[config.mk]
export PLATFORM = ihp-sg13g2
export DESIGN_NAME = uart_tx_arb
export DESIGN_NICKNAME = d
export VERILOG_FILES = /design/src/rtl/uart_tx_arb.sv
export SDC_FILE = /design/constraint.sdc
export NUM_CORES = 1
export LEC_CHECK = 0
export CAP_MARGIN = 20
export CORE_AREA = 17 17 80 83
export CTS_BUF_LIST = sg13g2_buf_2
export DETAILED_ROUTE_END_ITERATION = 12
export DIE_AREA = 0 0 97 100
export DONT_BUFFER_PORTS = 1
export PLACE_DENSITY = 0.35
export SLEW_MARGIN = 20
export SYNTH_ARGS = -nofsm -noshare
export SYNTH_HDL_FRONTEND = slang
export SYNTH_SLANG_ARGS = --single-unit
[constraint.sdc]
create_clock -name clk_i -period 2.1 [get_ports clk_i]
set_input_delay 0.21 -clock clk_i [delete_from_list [all_inputs] [get_ports clk_i]]
set_output_delay 0.21 -clock clk_i [all_outputs]
set_load 0.005 [all_outputs]
[src/rtl/uart_tx_arb.sv]
// rtl/uart_tx_arb.sv - two-requester byte-stream arbiter in front of a UART transmitter
//
// Purpose:
//   Grants the UART byte stream to one of two packet sources at a time.
//   Arbitration is round-robin, and ownership is held until the owner
//   transfers a byte flagged last. Every packet re-arbitrates through IDLE.
//
// Ports:
//   clk_i, rst_ni         clock, asynchronous active-low reset
//   srst_i                synchronous soft reset, overrides every transition
//   req0_*                requester 0 (stdout) val/data/last in, rdy out
//   req1_*                requester 1 (debug/monitor) val/data/last in, rdy out
//   out_val_o/data_o      byte stream to the UART; out_rdy_i is its backpressure
//   avail_i               UART host present; new grants are issued only while high
//   grant_o               one-hot current owner, registered with the state
//   timeout_o             one-cycle pulse when a stalled grant is revoked
//
// Configuration:
//   UART_ARB_TIMEOUT_EN   when defined, a stalled owner loses its grant after
//                         TIMEOUT_CYCLES cycles without a transfer. When not
//                         defined, there is no counter and timeout_o is 0.

module uart_tx_arb #(
    parameter logic [15:0] TIMEOUT_CYCLES = 16'd65535
) (
    input  logic       clk_i,
    input  logic       rst_ni,
    input  logic       srst_i,
    input  logic       req0_val_i,
    input  logic [7:0] req0_data_i,
    input  logic       req0_last_i,
    output logic       req0_rdy_o,
    input  logic       req1_val_i,
    input  logic [7:0] req1_data_i,
    input  logic       req1_last_i,
    output logic       req1_rdy_o,
    output logic       out_val_o,
    output logic [7:0] out_data_o,
    input  logic       out_rdy_i,
    input  logic       avail_i,
    output logic [1:0] grant_o,
    output logic       timeout_o
);

    if (TIMEOUT_CYCLES == 16'd0) begin : g_bad_timeout
        $error("uart_tx_arb: TIMEOUT_CYCLES must be in 1..65535");
    end

    typedef enum logic [1:0] {
        IDLE   = 2'd0,
        GRANT0 = 2'd1,
        GRANT1 = 2'd2
    } state_e;

    state_e     state_q, state_d;
    // Pointer holds the requester served last; it loses the next tie.
    logic       ptr_q, ptr_d;
    logic [1:0] grant_q, grant_d;
    logic       xfer;
    logic       last_sel;
    logic       tmo_hit;
    logic       timeout_d;

    // Data path: the owner is wired straight through to the UART.
    always_comb begin
        out_val_o  = 1'b0;
        out_data_o = 8'h00;
        req0_rdy_o = 1'b0;
        req1_rdy_o = 1'b0;
        last_sel   = 1'b0;
        case (state_q)
            GRANT0: begin
                out_val_o  = req0_val_i;
                out_data_o = req0_data_i;
                req0_rdy_o = out_rdy_i;
                last_sel   = req0_last_i;
            end
            GRANT1: begin
                out_val_o  = req1_val_i;
                out_data_o = req1_data_i;
                req1_rdy_o = out_rdy_i;
                last_sel   = req1_last_i;
            end
            default: begin
                out_val_o  = 1'b0;
                out_data_o = 8'h00;
            end
        endcase
    end

    assign xfer = out_val_o & out_rdy_i;

`ifdef UART_ARB_TIMEOUT_EN
    logic [15:0] cnt_q, cnt_d;
    logic        timeout_q;

    // A transfer in the terminal-count cycle wins over the timeout.
    assign tmo_hit = (state_q != IDLE) && !xfer && (cnt_q == TIMEOUT_CYCLES - 16'd1);

    // Counter is 0 throughout IDLE, so every new grant starts from zero.
    always_comb begin
        cnt_d = cnt_q + 16'd1;
        if (srst_i || state_q == IDLE || xfer || tmo_hit) begin
            cnt_d = 16'd0;
        end
    end

    always_ff @(posedge clk_i or negedge rst_ni) begin
        if (!rst_ni) begin
            cnt_q     <= 16'd0;
            timeout_q <= 1'b0;
        end else begin
            cnt_q     <= cnt_d;
            timeout_q <= timeout_d;
        end
    end

    assign timeout_o = timeout_q;
`else
    assign tmo_hit   = 1'b0;
    assign timeout_o = 1'b0;
`endif

    always_comb begin
        state_d   = state_q;
        ptr_d     = ptr_q;
        timeout_d = 1'b0;
        case (state_q)
            IDLE: begin
                if (avail_i) begin
                    if (req0_val_i && req1_val_i) begin
                        state_d = ptr_q ? GRANT0 : GRANT1;
                    end else if (req0_val_i) begin
                        state_d = GRANT0;
                    end else if (req1_val_i) begin
                        state_d = GRANT1;
                    end
                end
            end
            GRANT0, GRANT1: begin
                if (xfer && last_sel) begin
                    state_d = IDLE;
                    ptr_d   = (state_q == GRANT1);
                end else if (tmo_hit) begin
                    state_d   = IDLE;
                    ptr_d     = (state_q == GRANT1);
                    timeout_d = 1'b1;
                end
            end
            default: state_d = IDLE;
        endcase
        if (srst_i) begin
            state_d   = IDLE;
            ptr_d     = 1'b1;
            timeout_d = 1'b0;
        end
        grant_d = {state_d == GRANT1, state_d == GRANT0};
    end

    always_ff @(posedge clk_i or negedge rst_ni) begin
        if (!rst_ni) begin
            state_q <= IDLE;
            ptr_q   <= 1'b1;
            grant_q <= 2'b00;
        end else begin
            state_q <= state_d;
            ptr_q   <= ptr_d;
            grant_q <= grant_d;
        end
    end

    assign grant_o = grant_q;

endmodule
[ihp-sg13g2_excerpts/config.mk]
# From ihp-sg13g2/config.mk (excerpt)
# A value set with ?= is a default, which the design's own settings replace.
export DONT_USE_CELLS += \
sg13g2_lgcp_1 \
sg13g2_sighold \
sg13g2_slgcp_1 \
sg13g2_dfrbp_2
export MIN_ROUTING_LAYER    ?= Metal2
export MAX_ROUTING_LAYER    ?= Metal5
[ihp-sg13g2_excerpts/tech.lef]
# From ihp-sg13g2/lef/sg13g2_tech.lef (excerpt)
LAYER Metal2
  TYPE ROUTING ;
  DIRECTION VERTICAL ;
  PITCH 0.48 ;
  WIDTH 0.20 ;
END Metal2
LAYER Metal3
  TYPE ROUTING ;
  DIRECTION HORIZONTAL ;
  PITCH 0.42 ;
  WIDTH 0.20 ;
END Metal3
LAYER Metal4
  TYPE ROUTING ;
  DIRECTION VERTICAL ;
  PITCH 0.48 ;
  WIDTH 0.20 ;
END Metal4
LAYER Metal5
  TYPE ROUTING ;
  DIRECTION HORIZONTAL ;
  PITCH 0.42 ;
  WIDTH 0.20 ;
END Metal5
# From ihp-sg13g2/lef/sg13g2_stdcell.lef (excerpt)
SITE CoreSite
  CLASS CORE ;
  SIZE 0.48 BY 3.78 ;
END CoreSite
[ihp-sg13g2_excerpts/setRC.tcl]
# From ihp-sg13g2/setRC.tcl (excerpt)
# kohm/um and pF/um, for estimates until the routed wires are extracted.
set_layer_rc -layer Metal2 -resistance 2.53519E-03 -capacitance 1.69121E-04
set_layer_rc -layer Metal3 -resistance 1.54329E-03 -capacitance 1.82832E-04
set_layer_rc -layer Metal4 -resistance 6.31424E-04 -capacitance 1.66454E-04
set_layer_rc -layer Metal5 -resistance 6.84051E-04 -capacitance 8.57431E-05
set_wire_rc -signal -resistance 2.07259E-03 -capacitance 1.73072E-04
set_wire_rc -clock -resistance 2.48603E-03 -capacitance 1.44812E-04
[ihp-sg13g2_excerpts/cells.lib]
/* Parts of the Liberty data used for synthesis and timing (excerpt, values as in the source). It
   holds, for a selection of cell families, the type with the most total area after synthesis of run
   1. Some cells of the worst setup path after layout of run 1 are included. Delay tables are given
   for some arcs of that path, cut to the rows and columns near its slews and loads. Of an arc's
   conditions, only those that set its delay on the path are kept. Everything else is left out. */
/* ihp-sg13g2/lib/sg13g2_stdcell_typ_1p20V_25C.lib */
library (sg13g2_stdcell_typ_1p20V_25C) {
  delay_model : table_lookup;
  capacitive_load_unit (1,pf);
  leakage_power_unit : "1pW";
  time_unit : "1ns";
  voltage_unit : "1V";
  nom_temperature : 25;
  nom_voltage : 1.2;
  operating_conditions (sg13g2_stdcell_typ_1p20V_25C) {
    process : 1;
    temperature : 25;
    voltage : 1.2;
  }
  lu_table_template (TIMING_DELAY_7x7ds1) {
    variable_1 : input_net_transition;
    variable_2 : total_output_net_capacitance;
  }
  cell (sg13g2_a22oi_1) {
    area : 10.8486;
    cell_leakage_power : 138.865;
    pin (Y) {
      direction : "output";
      function : "!((A1*A2)+(B1*B2))";
      timing () {
        related_pin : "A2";
        timing_sense : negative_unate;
        timing_type : combinational;
        when : "(A1 * B1)";
        cell_fall (TIMING_DELAY_7x7ds1) {
          index_1 ("0.0966, 0.174");
          index_2 ("0.001, 0.0234");
          values ( \
            "0.0785711, 0.180684", \
            "0.0991092, 0.213344" \
          );
        }
      }
    }
    pin (A1) {
      direction : "input";
      capacitance : 0.00310361;
    }
    pin (A2) {
      direction : "input";
      capacitance : 0.00309569;
    }
    pin (B1) {
      direction : "input";
      capacitance : 0.00303787;
    }
    pin (B2) {
      direction : "input";
      capacitance : 0.00301539;
    }
  }
  cell (sg13g2_and2_1) {
    area : 9.072;
    cell_leakage_power : 137.61;
    pin (X) {
      direction : "output";
      function : "(A*B)";
    }
    pin (A) {
      direction : "input";
      capacitance : 0.00254256;
    }
    pin (B) {
      direction : "input";
      capacitance : 0.00253612;
    }
  }
  cell (sg13g2_buf_1) {
    area : 7.2576;
    pin (X) {
      direction : "output";
      function : "A";
      timing () {
        related_pin : "A";
        timing_sense : positive_unate;
        timing_type : combinational;
        cell_rise (TIMING_DELAY_7x7ds1) {
          index_1 ("0.0186, 0.0966, 0.174, 0.3294");
          index_2 ("0.0234, 0.039, 0.0648");
          values ( \
            "0.115315, 0.158891, 0.230819", \
            "0.149228, 0.192875, 0.26469", \
            "0.170779, 0.214343, 0.286279", \
            "0.202704, 0.246186, 0.317797" \
          );
        }
      }
    }
    pin (A) {
      direction : "input";
      capacitance : 0.00226339;
    }
  }
  cell (sg13g2_dfrbpq_1) {
    area : 48.9888;
    cell_leakage_power : 510.516;
    pin (Q) {
      direction : "output";
      function : "IQ";
      timing () {
        related_pin : "CLK";
        timing_sense : non_unate;
        timing_type : rising_edge;
        cell_rise (TIMING_DELAY_7x7ds1) {
          index_1 ("0.0186, 0.0966, 0.174");
          index_2 ("0.0234, 0.039, 0.0648");
          values ( \
            "0.221556, 0.264872, 0.336742", \
            "0.259702, 0.303134, 0.374646", \
            "0.28525, 0.328671, 0.400172" \
          );
        }
      }
    }
    pin (CLK) {
      direction : "input";
      capacitance : 0.00276968;
    }
    pin (D) {
      direction : "input";
      capacitance : 0.00141962;
    }
    pin (RESET_B) {
      direction : "input";
      capacitance : 0.00508666;
    }
    ff (IQ,IQN) {
      clear : "RESET_B'";
      clocked_on : "CLK";
      next_state : "D";
    }
  }
  cell (sg13g2_inv_1) {
    area : 5.4432;
    cell_leakage_power : 63.0032;
    pin (Y) {
      direction : "output";
      function : "!(A)";
      timing () {
        related_pin : "A";
        timing_sense : negative_unate;
        timing_type : combinational;
        cell_rise (TIMING_DELAY_7x7ds1) {
          index_1 ("0.0186, 0.0966");
          index_2 ("0.001, 0.0234, 0.039");
          values ( \
            "0.0205647, 0.0848969, 0.128137", \
            "0.0398334, 0.127379, 0.172342" \
          );
        }
      }
    }
    pin (A) {
      direction : "input";
      capacitance : 0.00286745;
    }
  }
  cell (sg13g2_nor2b_2) {
    area : 12.7008;
    pin (Y) {
      direction : "output";
      function : "!(A+!B_N)";
      timing () {
        related_pin : "B_N";
        timing_sense : positive_unate;
        timing_type : combinational;
        cell_rise (TIMING_DELAY_7x7ds1) {
          index_1 ("0.0966, 0.174, 0.3294");
          index_2 ("0.001, 0.0468, 0.078");
          values ( \
            "0.116584, 0.252127, 0.34221", \
            "0.14183, 0.278166, 0.368214", \
            "0.178896, 0.316831, 0.406917" \
          );
        }
      }
    }
    pin (A) {
      direction : "input";
      capacitance : 0.00567165;
    }
    pin (B_N) {
      direction : "input";
      capacitance : 0.00268047;
    }
  }
  cell (sg13g2_o21ai_1) {
    area : 9.072;
    cell_leakage_power : 126.64;
    pin (Y) {
      direction : "output";
      function : "!((A1+A2)*B1)";
    }
    pin (A1) {
      direction : "input";
      capacitance : 0.00337155;
    }
    pin (A2) {
      direction : "input";
      capacitance : 0.0033406;
    }
    pin (B1) {
      direction : "input";
      capacitance : 0.00320963;
    }
  }
}
After elaboration in Yosys (flattened, before gate mapping). Cells that the tools add are included.

Eq/ne operators: 4. Bitwise logic cells: 1. Multiplexer cells: 16. Reductions and logical operators: 7.

Operator list (count): 8-bit case mux with 2 select lines (1); 2-bit two-way mux (7); 1-bit two-way mux (5); 2-bit by 1-bit == test with 1-bit output (second input constant) (2); 2-bit == test (second input constant) (2); 1-bit case mux with 2 select lines (2); 2-bit case mux with 2 select lines (1); 2-bit nonzero test (2); 1-bit logical AND (2); 2-bit zero test (1); 2-bit AND reduction (1); 2-bit OR reduction (1); 1-bit AND (1).

Logic and storage cells: 31. Input port bits: 25. Output and inout port bits: 14. Register bits after elaboration: 5.

Logic depth before layout (Yosys ltp). Gate-level depths: netlist of run 1.

Depth after elaboration: 8. Gate-level depth with buffers: 5.

Least setup slack after synthesis of run 1. OpenSTA, ideal clock, no wires.

Kind: flip-flop to output port. Start point: reg state_q[0]. End point: out out_data_o[0]. Cell stages (with the launch flop): 5. Path buffers: 1. Data required time: 1.890 ns. Arrival time: 0.641 ns. Path slack: 1.249 ns. Cells stage by stage: dfrbpq_1 > nor2b_2 > buf_1 > a22oi_1 > inv_1.

Word-level cells in the longest chain between the ends: 2.

Ends and longest elaborated chain: from (decl) (RTL line 55) `state_e state_q, state_d;`; from (signal assigned) (RTL line 166) `state_q <= state_d;`; 2-bit == test / 2-bit by 1-bit == test with 1-bit output (equally long branches) (RTL line 71) `case (state_q)`; 8-bit case mux with 2 select lines * (RTL line 71); to (decl) (RTL line 38) `output logic [7:0] out_data_o,`.

Mark *: on every way between the ends. The rest lies on a longest branch, timed or not.

Worst setup path after layout of run 1.
Start point: reg state_q[0]. End point: out out_data_o[2].

Same word-level chain as after synthesis.

The excerpt's cells in the synthesized netlist of run 1.
Instances and area: dfrbpq_1 (count 3, area 147.0 um^2); a22oi_1 (count 10, area 108.5 um^2); inv_1 (count 13, area 70.8 um^2); o21ai_1 (count 5, area 45.4 um^2); and2_1 (count 4, area 36.3 um^2); nor2b_2 (count 2, area 25.4 um^2); buf_1 (count 2, area 14.5 um^2); other types (8) (count 10, area 105.2 um^2); all cells (count 49, area 553.0 um^2).

Worst setup path after layout of run 1, arc by arc. With extracted wires. A load is pins plus wire; the timer also models wire resistance, so a delay can differ from the table's value at that load.

Kind: flip-flop to output port. Clock arrival at the launching flip-flop: 0.1329 ns.

Arcs: dfrbpq_1 (timing arc CLK to Q, edge in and out rise to rise, wire delay to the input 0.0000 ns, slew at the input 0.0282 ns, load 0.0304 pF, arc delay 0.2454 ns, output arrival 0.3783 ns); nor2b_2 (timing arc B_N to Y, edge in and out rise to rise, wire delay to the input 0.0004 ns, slew at the input 0.1288 ns, load 0.0219 pF, arc delay 0.1889 ns, output arrival 0.5677 ns); buf_1 (timing arc A to X, edge in and out rise to rise, wire delay to the input 0.0003 ns, slew at the input 0.1127 ns, load 0.0317 pF, arc delay 0.1766 ns, output arrival 0.7445 ns); a22oi_1 (timing arc A2 to Y, edge in and out rise to fall, wire delay to the input 0.0006 ns, slew at the input 0.1351 ns, load 0.0038 pF, arc delay 0.1024 ns, output arrival 0.8475 ns); inv_1 (timing arc A to Y, edge in and out fall to rise, wire delay to the input 0.0000 ns, slew at the input 0.0624 ns, load 0.0086 pF, arc delay 0.0576 ns, output arrival 0.9052 ns).

Arrival time: 0.9053 ns. Data required time: 1.8900 ns. Path slack: 0.9847 ns.

==> results by group, run 1 <==
Status
  • Outcome: complete, no violations

Synthesis
  • Mux contribution to synthesized area: 0
  • Synth area leader: dfrbpq_1
  • Simple-Gate Fraction of Synth Area: 0.246
  • Ys Warns: 1
  • Xor/xnor cell area share of the yosys netlist: 0
  • Largest family of logic cells by synthesized area: compound AO/OA/AOI/OAI gates
  • Most frequently used flop master after synthesis: dfrbpq_1
  • Most frequent cell after synthesis: inv_1
  • Distinct cells, synth: 15
  • Post-synthesis compound-gate area fraction: 0.278
  • Cell count after synthesis: 49
  • Syn nets: 74
  • Syn_area_per_cell: 11.3 µm²
  • Commonest cells in the netlist: inv_1, a22oi_1, o21ai_1
  • Flop and latch count out of synthesis: 3
  • Synth Cell Area: 553 µm²
  • Largest cells by area after synthesis: dfrbpq_1, a22oi_1, inv_1
  • Top cell type's share of synthesized area: 0.266
  • Sequential cell area fraction in the yosys report: 0.266

Clock network
  • CTS root buf: buf_2
  • Worst skew pair latency: 0.13 ns
  • Clk sinks: 3
  • CTS Hold Bufs: 0
  • CTS H-tree lvls: 1
  • Post-CTS Setup Inserts: 0
  • Clk buf depth: 2
  • CTS buffer count: 3
  • Clock Pin Slew Worst Setup and Hold Paths: 0.03 ns
  • TritonCTS clock tree: built
  • Quantity of gates resized following cts: 0

Global route
  • Vias in the first global route: 344
  • Global route hottest layer: Metal2
  • Global Route Metal3 Usage: 0.0467
  • Grt Metal2 use: 0.0575
  • Metal4 Usage GRT: 0
  • First-pass GRT wire length: around 2500 µm
  • Pin count of the biggest net entering global routing: 9
  • Initial antenna violation count: 0
  • Total global-route track usage: 0.0257
  • GRT overflow: 0

STA
  • Worst Skew: 0.000668 ns
  • Final Max Tran Viols: 0
  • Final setup violation count: 0
  • Slew @ Worst Pin: 0.195 ns
  • Unrepaired setup endpoints after global routing: false
  • Setup TNS: 0 ns
  • Max-slew headroom: 0.922
  • Final Cycle Share: 0.531
  • Final setup margin: a little under 1 ns
  • Endpoints failing hold: 0
  • Post-layout min period: roughly 1.1 ns
  • Max Freq: 897 MHz
  • WHS: roughly 0.17 ns
  • Max-fanout violation count: 0

Pwr
  • PnR Total Power: 165 µW
  • VDD IR-drop max: 0.280 mV
  • Lkg Pwr: a little under 0.2 µW
  • Power per cell area: 294 mW/mm²

Routing
  • ANT nets after route: 0
  • Via density: ~5.8
  • Vias: between 300 and 400
  • Drt wl/cell: 31.9 µm
  • Drt drc: 0
  • Pre-antenna DRT Iters: 4
  • Starting DRT DRC Count: 9
  • DRT Wirelength: 1660 µm

Placement
  • DP Wirelength: 1490 µm
  • Pre-CTS setup slack: 1.11 ns
  • IO Port Bufs: 0
  • GPL Wtd Cong: 0.639

Final layout
  • Number of diodes: 0
  • Nets@finish: just under 80
  • Post-synthesis to final-layout area growth: 1.64%
  • Share of cells above drive strength 1: 0.0962
  • Post-layout util: 0.149

Min path
  • Worst Hold Class: input port to async pin

Floorplanning
  • Initial Utilization: 0.147
  • Die H: 100 µm
  • Die area: 0.00970 mm²
  • Die W: a little under 100 µm
  • Boundary pin count: 39
  • Core Region: between 0.003 and 0.004 mm²
  • Row cnt: 16
  • Tapcells inserted: 0

Job
  • Max-cap violations: 0

Critical path
  • Kind of critical path: flip-flop to output pin
  • Crit end category: output pin
  • Worst-path fanout max: 8
  • Arr. time, crit path: 0.91 ns
  • CP Launch Type: flip-flop
  • Required @ worst endpoint: ~1.9 ns
[power breakdown]
part / switching (µW) / internal (µW)
Combinational: 18.7 / 13.2
Clock: 18.0 / 29.2
Sequential: 3.67 / 82.2
[routing by layer]
layer	wire length [µm]	share of wire
Metal5	0	0
Metal4	4	0.0024
Metal3	934	0.56
Metal2	719	0.43
[kinds of logic (layout without fill, tap and decap cells)]
group	count (synthesis)	in the layout
simple gates	14	14
other cells	1	1
buf+inv	16	19
compound gates	15	15
flops	3	3
[per-stage QoR]
step / instances / area (µm²)
global route: 52 / 562
detailed placement: 48 / 530
floorplan: 49 / 553
global placement: 48 / 530
CTS: 52 / 562
finish: 52 / 562
[state kept, by name, indices dropped and copies added, names as in the netlist]
register / flops
ptr_q: 1
state_q: 2
[worst paths after layout]
| path | start | end | slack (ns) | depth (start not counted) |
|---|---|---|---|---|
| setup / recovery | state_q[0]$_DFF_PN0_ | out_data_o[2] | 0.98 | 4 |
| hold / removal | rst_ni | state_q[1]$_DFF_PN0_ | 0.17 | 0 |
| setup reg to reg | state_q[0]$_DFF_PN0_ | state_q[0]$_DFF_PN0_ | 1.18 | 4 |
| hold reg to reg | ptr_q$_DFFE_PN1P_ | ptr_q$_DFFE_PN1P_ | 0.36 | 3 |
| max in group asynchronous | rst_ni | state_q[0]$_DFF_PN0_ | 1.91 | 0 |
| min in group clk_i | req1_val_i | state_q[1]$_DFF_PN0_ | 0.18 | 2 |
[layout make-up]
cell class	instances	area, µm²
Fill cell	295	3210
Multi-Input combinational cell	29	290
Sequential cell	3	147
Inverter	13	70.8
Clock buffer	3	27.2
Timing Repair Buffer	2	14.5
Tie cell	1	7.26
Clock inverter	1	5.44
[placed cells by master, fill, tap and decap left out, drive strengths merged]
cell type  netlist  routed
nand2            1       1
tielo            1       1
a22oi           10      10
nor4             1       1
o21ai            5       5
nand2b           2       2
nand3            2       2
and2             4       4
dfrbpq           3       3
buf              3       5
nor2             1       1
nor2b            2       2
inv             13      14
and3             1       1
[worst max-delay path, cell delays in order, from the launching register on]
cell and delay, ns:
dfrbpq_1 0.25, nor2b_2 0.19, buf_1 0.18, a22oi_1 0.10
inv_1 0.06
Note: power is estimated with default switching activity, not from simulation.
==> inputs of run 2 (changes only) <==
--- a/config.mk
+++ b/config.mk
@@ -11,7 +11,7 @@
 export DETAILED_ROUTE_END_ITERATION = 12
 export DIE_AREA = 0 0 97 100
 export DONT_BUFFER_PORTS = 1
-export PLACE_DENSITY = 0.35
+export PLACE_DENSITY = 0.36
 export SLEW_MARGIN = 20
 export SYNTH_ARGS = -nofsm -noshare
 export SYNTH_HDL_FRONTEND = slang
==> constraint.sdc (replaced) <==
create_clock -name clk_i -period 1 [get_ports clk_i]
set_input_delay 0.1 -clock clk_i [delete_from_list [all_inputs] [get_ports clk_i]]
set_output_delay 0.1 -clock clk_i [all_outputs]
set_load 0.005 [all_outputs]
==> run 2 against run 1 <==
  * Sequential power is 110% higher
  * Core utilization is 0.67 points higher
  * Register-to-register slack worse by 1.0 ns
  * Clock power is 110% higher
  * Flip-flop and latch count stayed put
  * Combinational power is 140% higher
  * Design area is 4.5% higher
  * Via count is 5.6% higher
  * Cell count is 3.8% higher
  * Critical endpoint is now out_data_o[3]
  * Largest power group unchanged
==> results by group, run 2 (synthesis gave the netlist of run 1 again) <==
Floorplanning
  • Initial Utilization: 0.147
  • Boundary pin count: 39
  • Tapcells inserted: 0
  • Core Region: about 0.0038 mm²
  • Die area: 0.00970 mm²
  • Die H: approximately 100 µm
  • Row cnt: 16
  • Die W: 97 µm

Min path
  • Worst Hold Class: input port to async pin

STA
  • Worst Skew: 0.000346 ns
  • Final Cycle Share: 0.873
  • Setup TNS: 0 ns
  • Final setup violation count: 0
  • Final Max Tran Viols: 0
  • Max Freq: 1150 MHz
  • Unrepaired setup endpoints after global routing: false
  • Slew @ Worst Pin: around 0.19 ns
  • Endpoints failing hold: 0
  • Max-fanout violation count: 0
  • Max-slew headroom: 0.925
  • WHS: 0.0607 ns
  • Post-layout min period: approximately 0.87 ns

Clock network
  • CTS H-tree lvls: 1
  • Clk sinks: 3
  • TritonCTS clock tree: built
  • Post-CTS Setup Inserts: 0
  • CTS root buf: buf_2
  • Clock Pin Slew Worst Setup and Hold Paths: approximately 0.03 ns
  • Worst skew pair latency: 0.13 ns
  • Clk buf depth: 2
  • Quantity of gates resized following cts: 0
  • CTS buffer count: 3
  • CTS Hold Bufs: 0

Routing
  • Pre-antenna DRT Iters: 4
  • Via density: approximately 5.9
  • Starting DRT DRC Count: 12
  • Vias: approximately 320
  • Metal2 WL: between 700 and 800 µm
  • Drt wl/cell: 31.8 µm
  • ANT nets after route: 0
  • DRT Wirelength: between 1500 and 2000 µm
  • Drt drc: 0
  • Metal4 WL: 1 µm
  • Metal3 wire length: 982 µm

Pwr
  • Power per cell area: 607 mW/mm²
  • Register share of total power: 0.502
  • Comb power frac: 0.219
  • Sw power: 88.0 µW
  • Sw frac: 0.246
  • Clk pwr share: 0.279
  • Lkg Pwr: 0.199 µW
  • Internal Power: approximately 270 µW
  • VDD IR-drop max: 1.02 mV

Critical path
  • CP max stage delay: 0.21 ns
  • CP Launch Type: flip-flop
  • Crit end category: output pin
  • Crit. path cell count: 4
  • Reg2reg setup slack: around 0.16 ns
  • Worst-path fanout max: 8
  • Slowest cell on crit path: dfrbpq_2
  • CP delay by family, top: flip-flops
  • Kind of critical path: flip-flop to output pin
  • Required @ worst endpoint: 0.90 ns
  • CP cell instances: nor2b_2 -> buf_4 -> a22oi_1 -> inv_1
  • CP Buf/Inv Count: 2
  • R2R depth: 4
  • Arr. time, crit path: 0.77 ns

Global route
  • Total global-route track usage: 0.0264
  • GRT overflow: 0
  • Initial antenna violation count: 0
  • Vias in the first global route: about 350
  • Pin count of the biggest net entering global routing: 9
  • First-pass GRT wire length: 2610 µm

Final layout
  • FF/Latch Area: 149 µm²
  • Layout Cells excl Fill: 54
  • Post-synthesis to final-layout area growth: 6.23%
  • Most common cell after layout, fill and taps aside: inv_1
  • Nets@finish: 80
  • Share of cells above drive strength 1: 0.148
  • Biggest register: state_q
  • Most frequent cells in the layout: inv_1, a22oi_1, o21ai_1, and2_1, buf_2
  • Top flop regs: state_q (2), ptr_q (1)
  • Multi-input gate area: just under 300 µm²
  • Max FFs per register: 2
  • Number of diodes: 0
  • Filler cells: between 200 and 300

Placement
  • IO Port Bufs: 0
  • DP Wirelength: 1560 µm
  • Cells after DPL: 50
  • GPL Wtd Cong: ~0.63

Status
  • Outcome: complete, no violations

Job
  • Max-cap violations: 0
run 2: changes by cell type in the layout (fill, tap and decap cells not counted), sizes merged:
cell / before / now
buf: 5 / 7
run 2: area by class of cell:
class                      count  share of cell area
inverter                      13               0.120
clock inverter                 1             0.00926
clock buffer                   3              0.0463
sequential                     3               0.253
multi-input combinational     29               0.494
timing repair buffer           4              0.0648
tie                            1              0.0123
run 2: per-stage QoR:
step,utilization,setup slack (ns),power [µW],cell area (µm²)
after floorplan,-,0.170,240,553
after global placement,0.144,0.144,254,544
after detailed placement,0.144,0.127,254,544
after CTS,0.153,0.0175,356,577
after global routing,0.156,0.0486,384,588
final,0.156,0.127,357,588
run 2: worst register-to-register path, stage delays in order (launching register included):
cell	delay [ns]
dfrbpq_2	0.21
nor2b_2	0.16
a22oi_1	0.13
o21ai_1	0.15
o21ai_1	0.08
run 2: metal layers:
| metal | share of wire | track usage | vias to the layer above |
|---|---|---|---|
| Metal3 | 0.57 | 0.0490 | 2 |
| Metal1 | - | - | 171 |
| Metal4 | 0.00058 | 0 | 0 |
| Metal5 | 0 | 0 | - |
| Metal2 | 0.43 | 0.0575 | 145 |
run 2: final timing paths:
check / startpoint / to
max: state_q[0]$_DFF_PN0_ / out_data_o[3]
min: rst_ni / state_q[0]$_DFF_PN0_
max reg2reg: state_q[0]$_DFF_PN0_ / state_q[1]$_DFF_PN0_
min reg2reg: ptr_q$_DFFE_PN1P_ / ptr_q$_DFFE_PN1P_
max in group asynchronous: rst_ni / ptr_q$_DFFE_PN1P_
min in group clk_i: req1_val_i / state_q[1]$_DFF_PN0_
run 2: power groups by stage:
stage                     registers, µW  logic [µW]  clock network (µW)
after CTS                           178        74.7                 103
after global routing                181        89.3                 114
after global placement              179        74.7                   0
after floorplan                     180        60.4                   0
final                               179        78.0                99.6
after detailed placement            179        74.7                   0
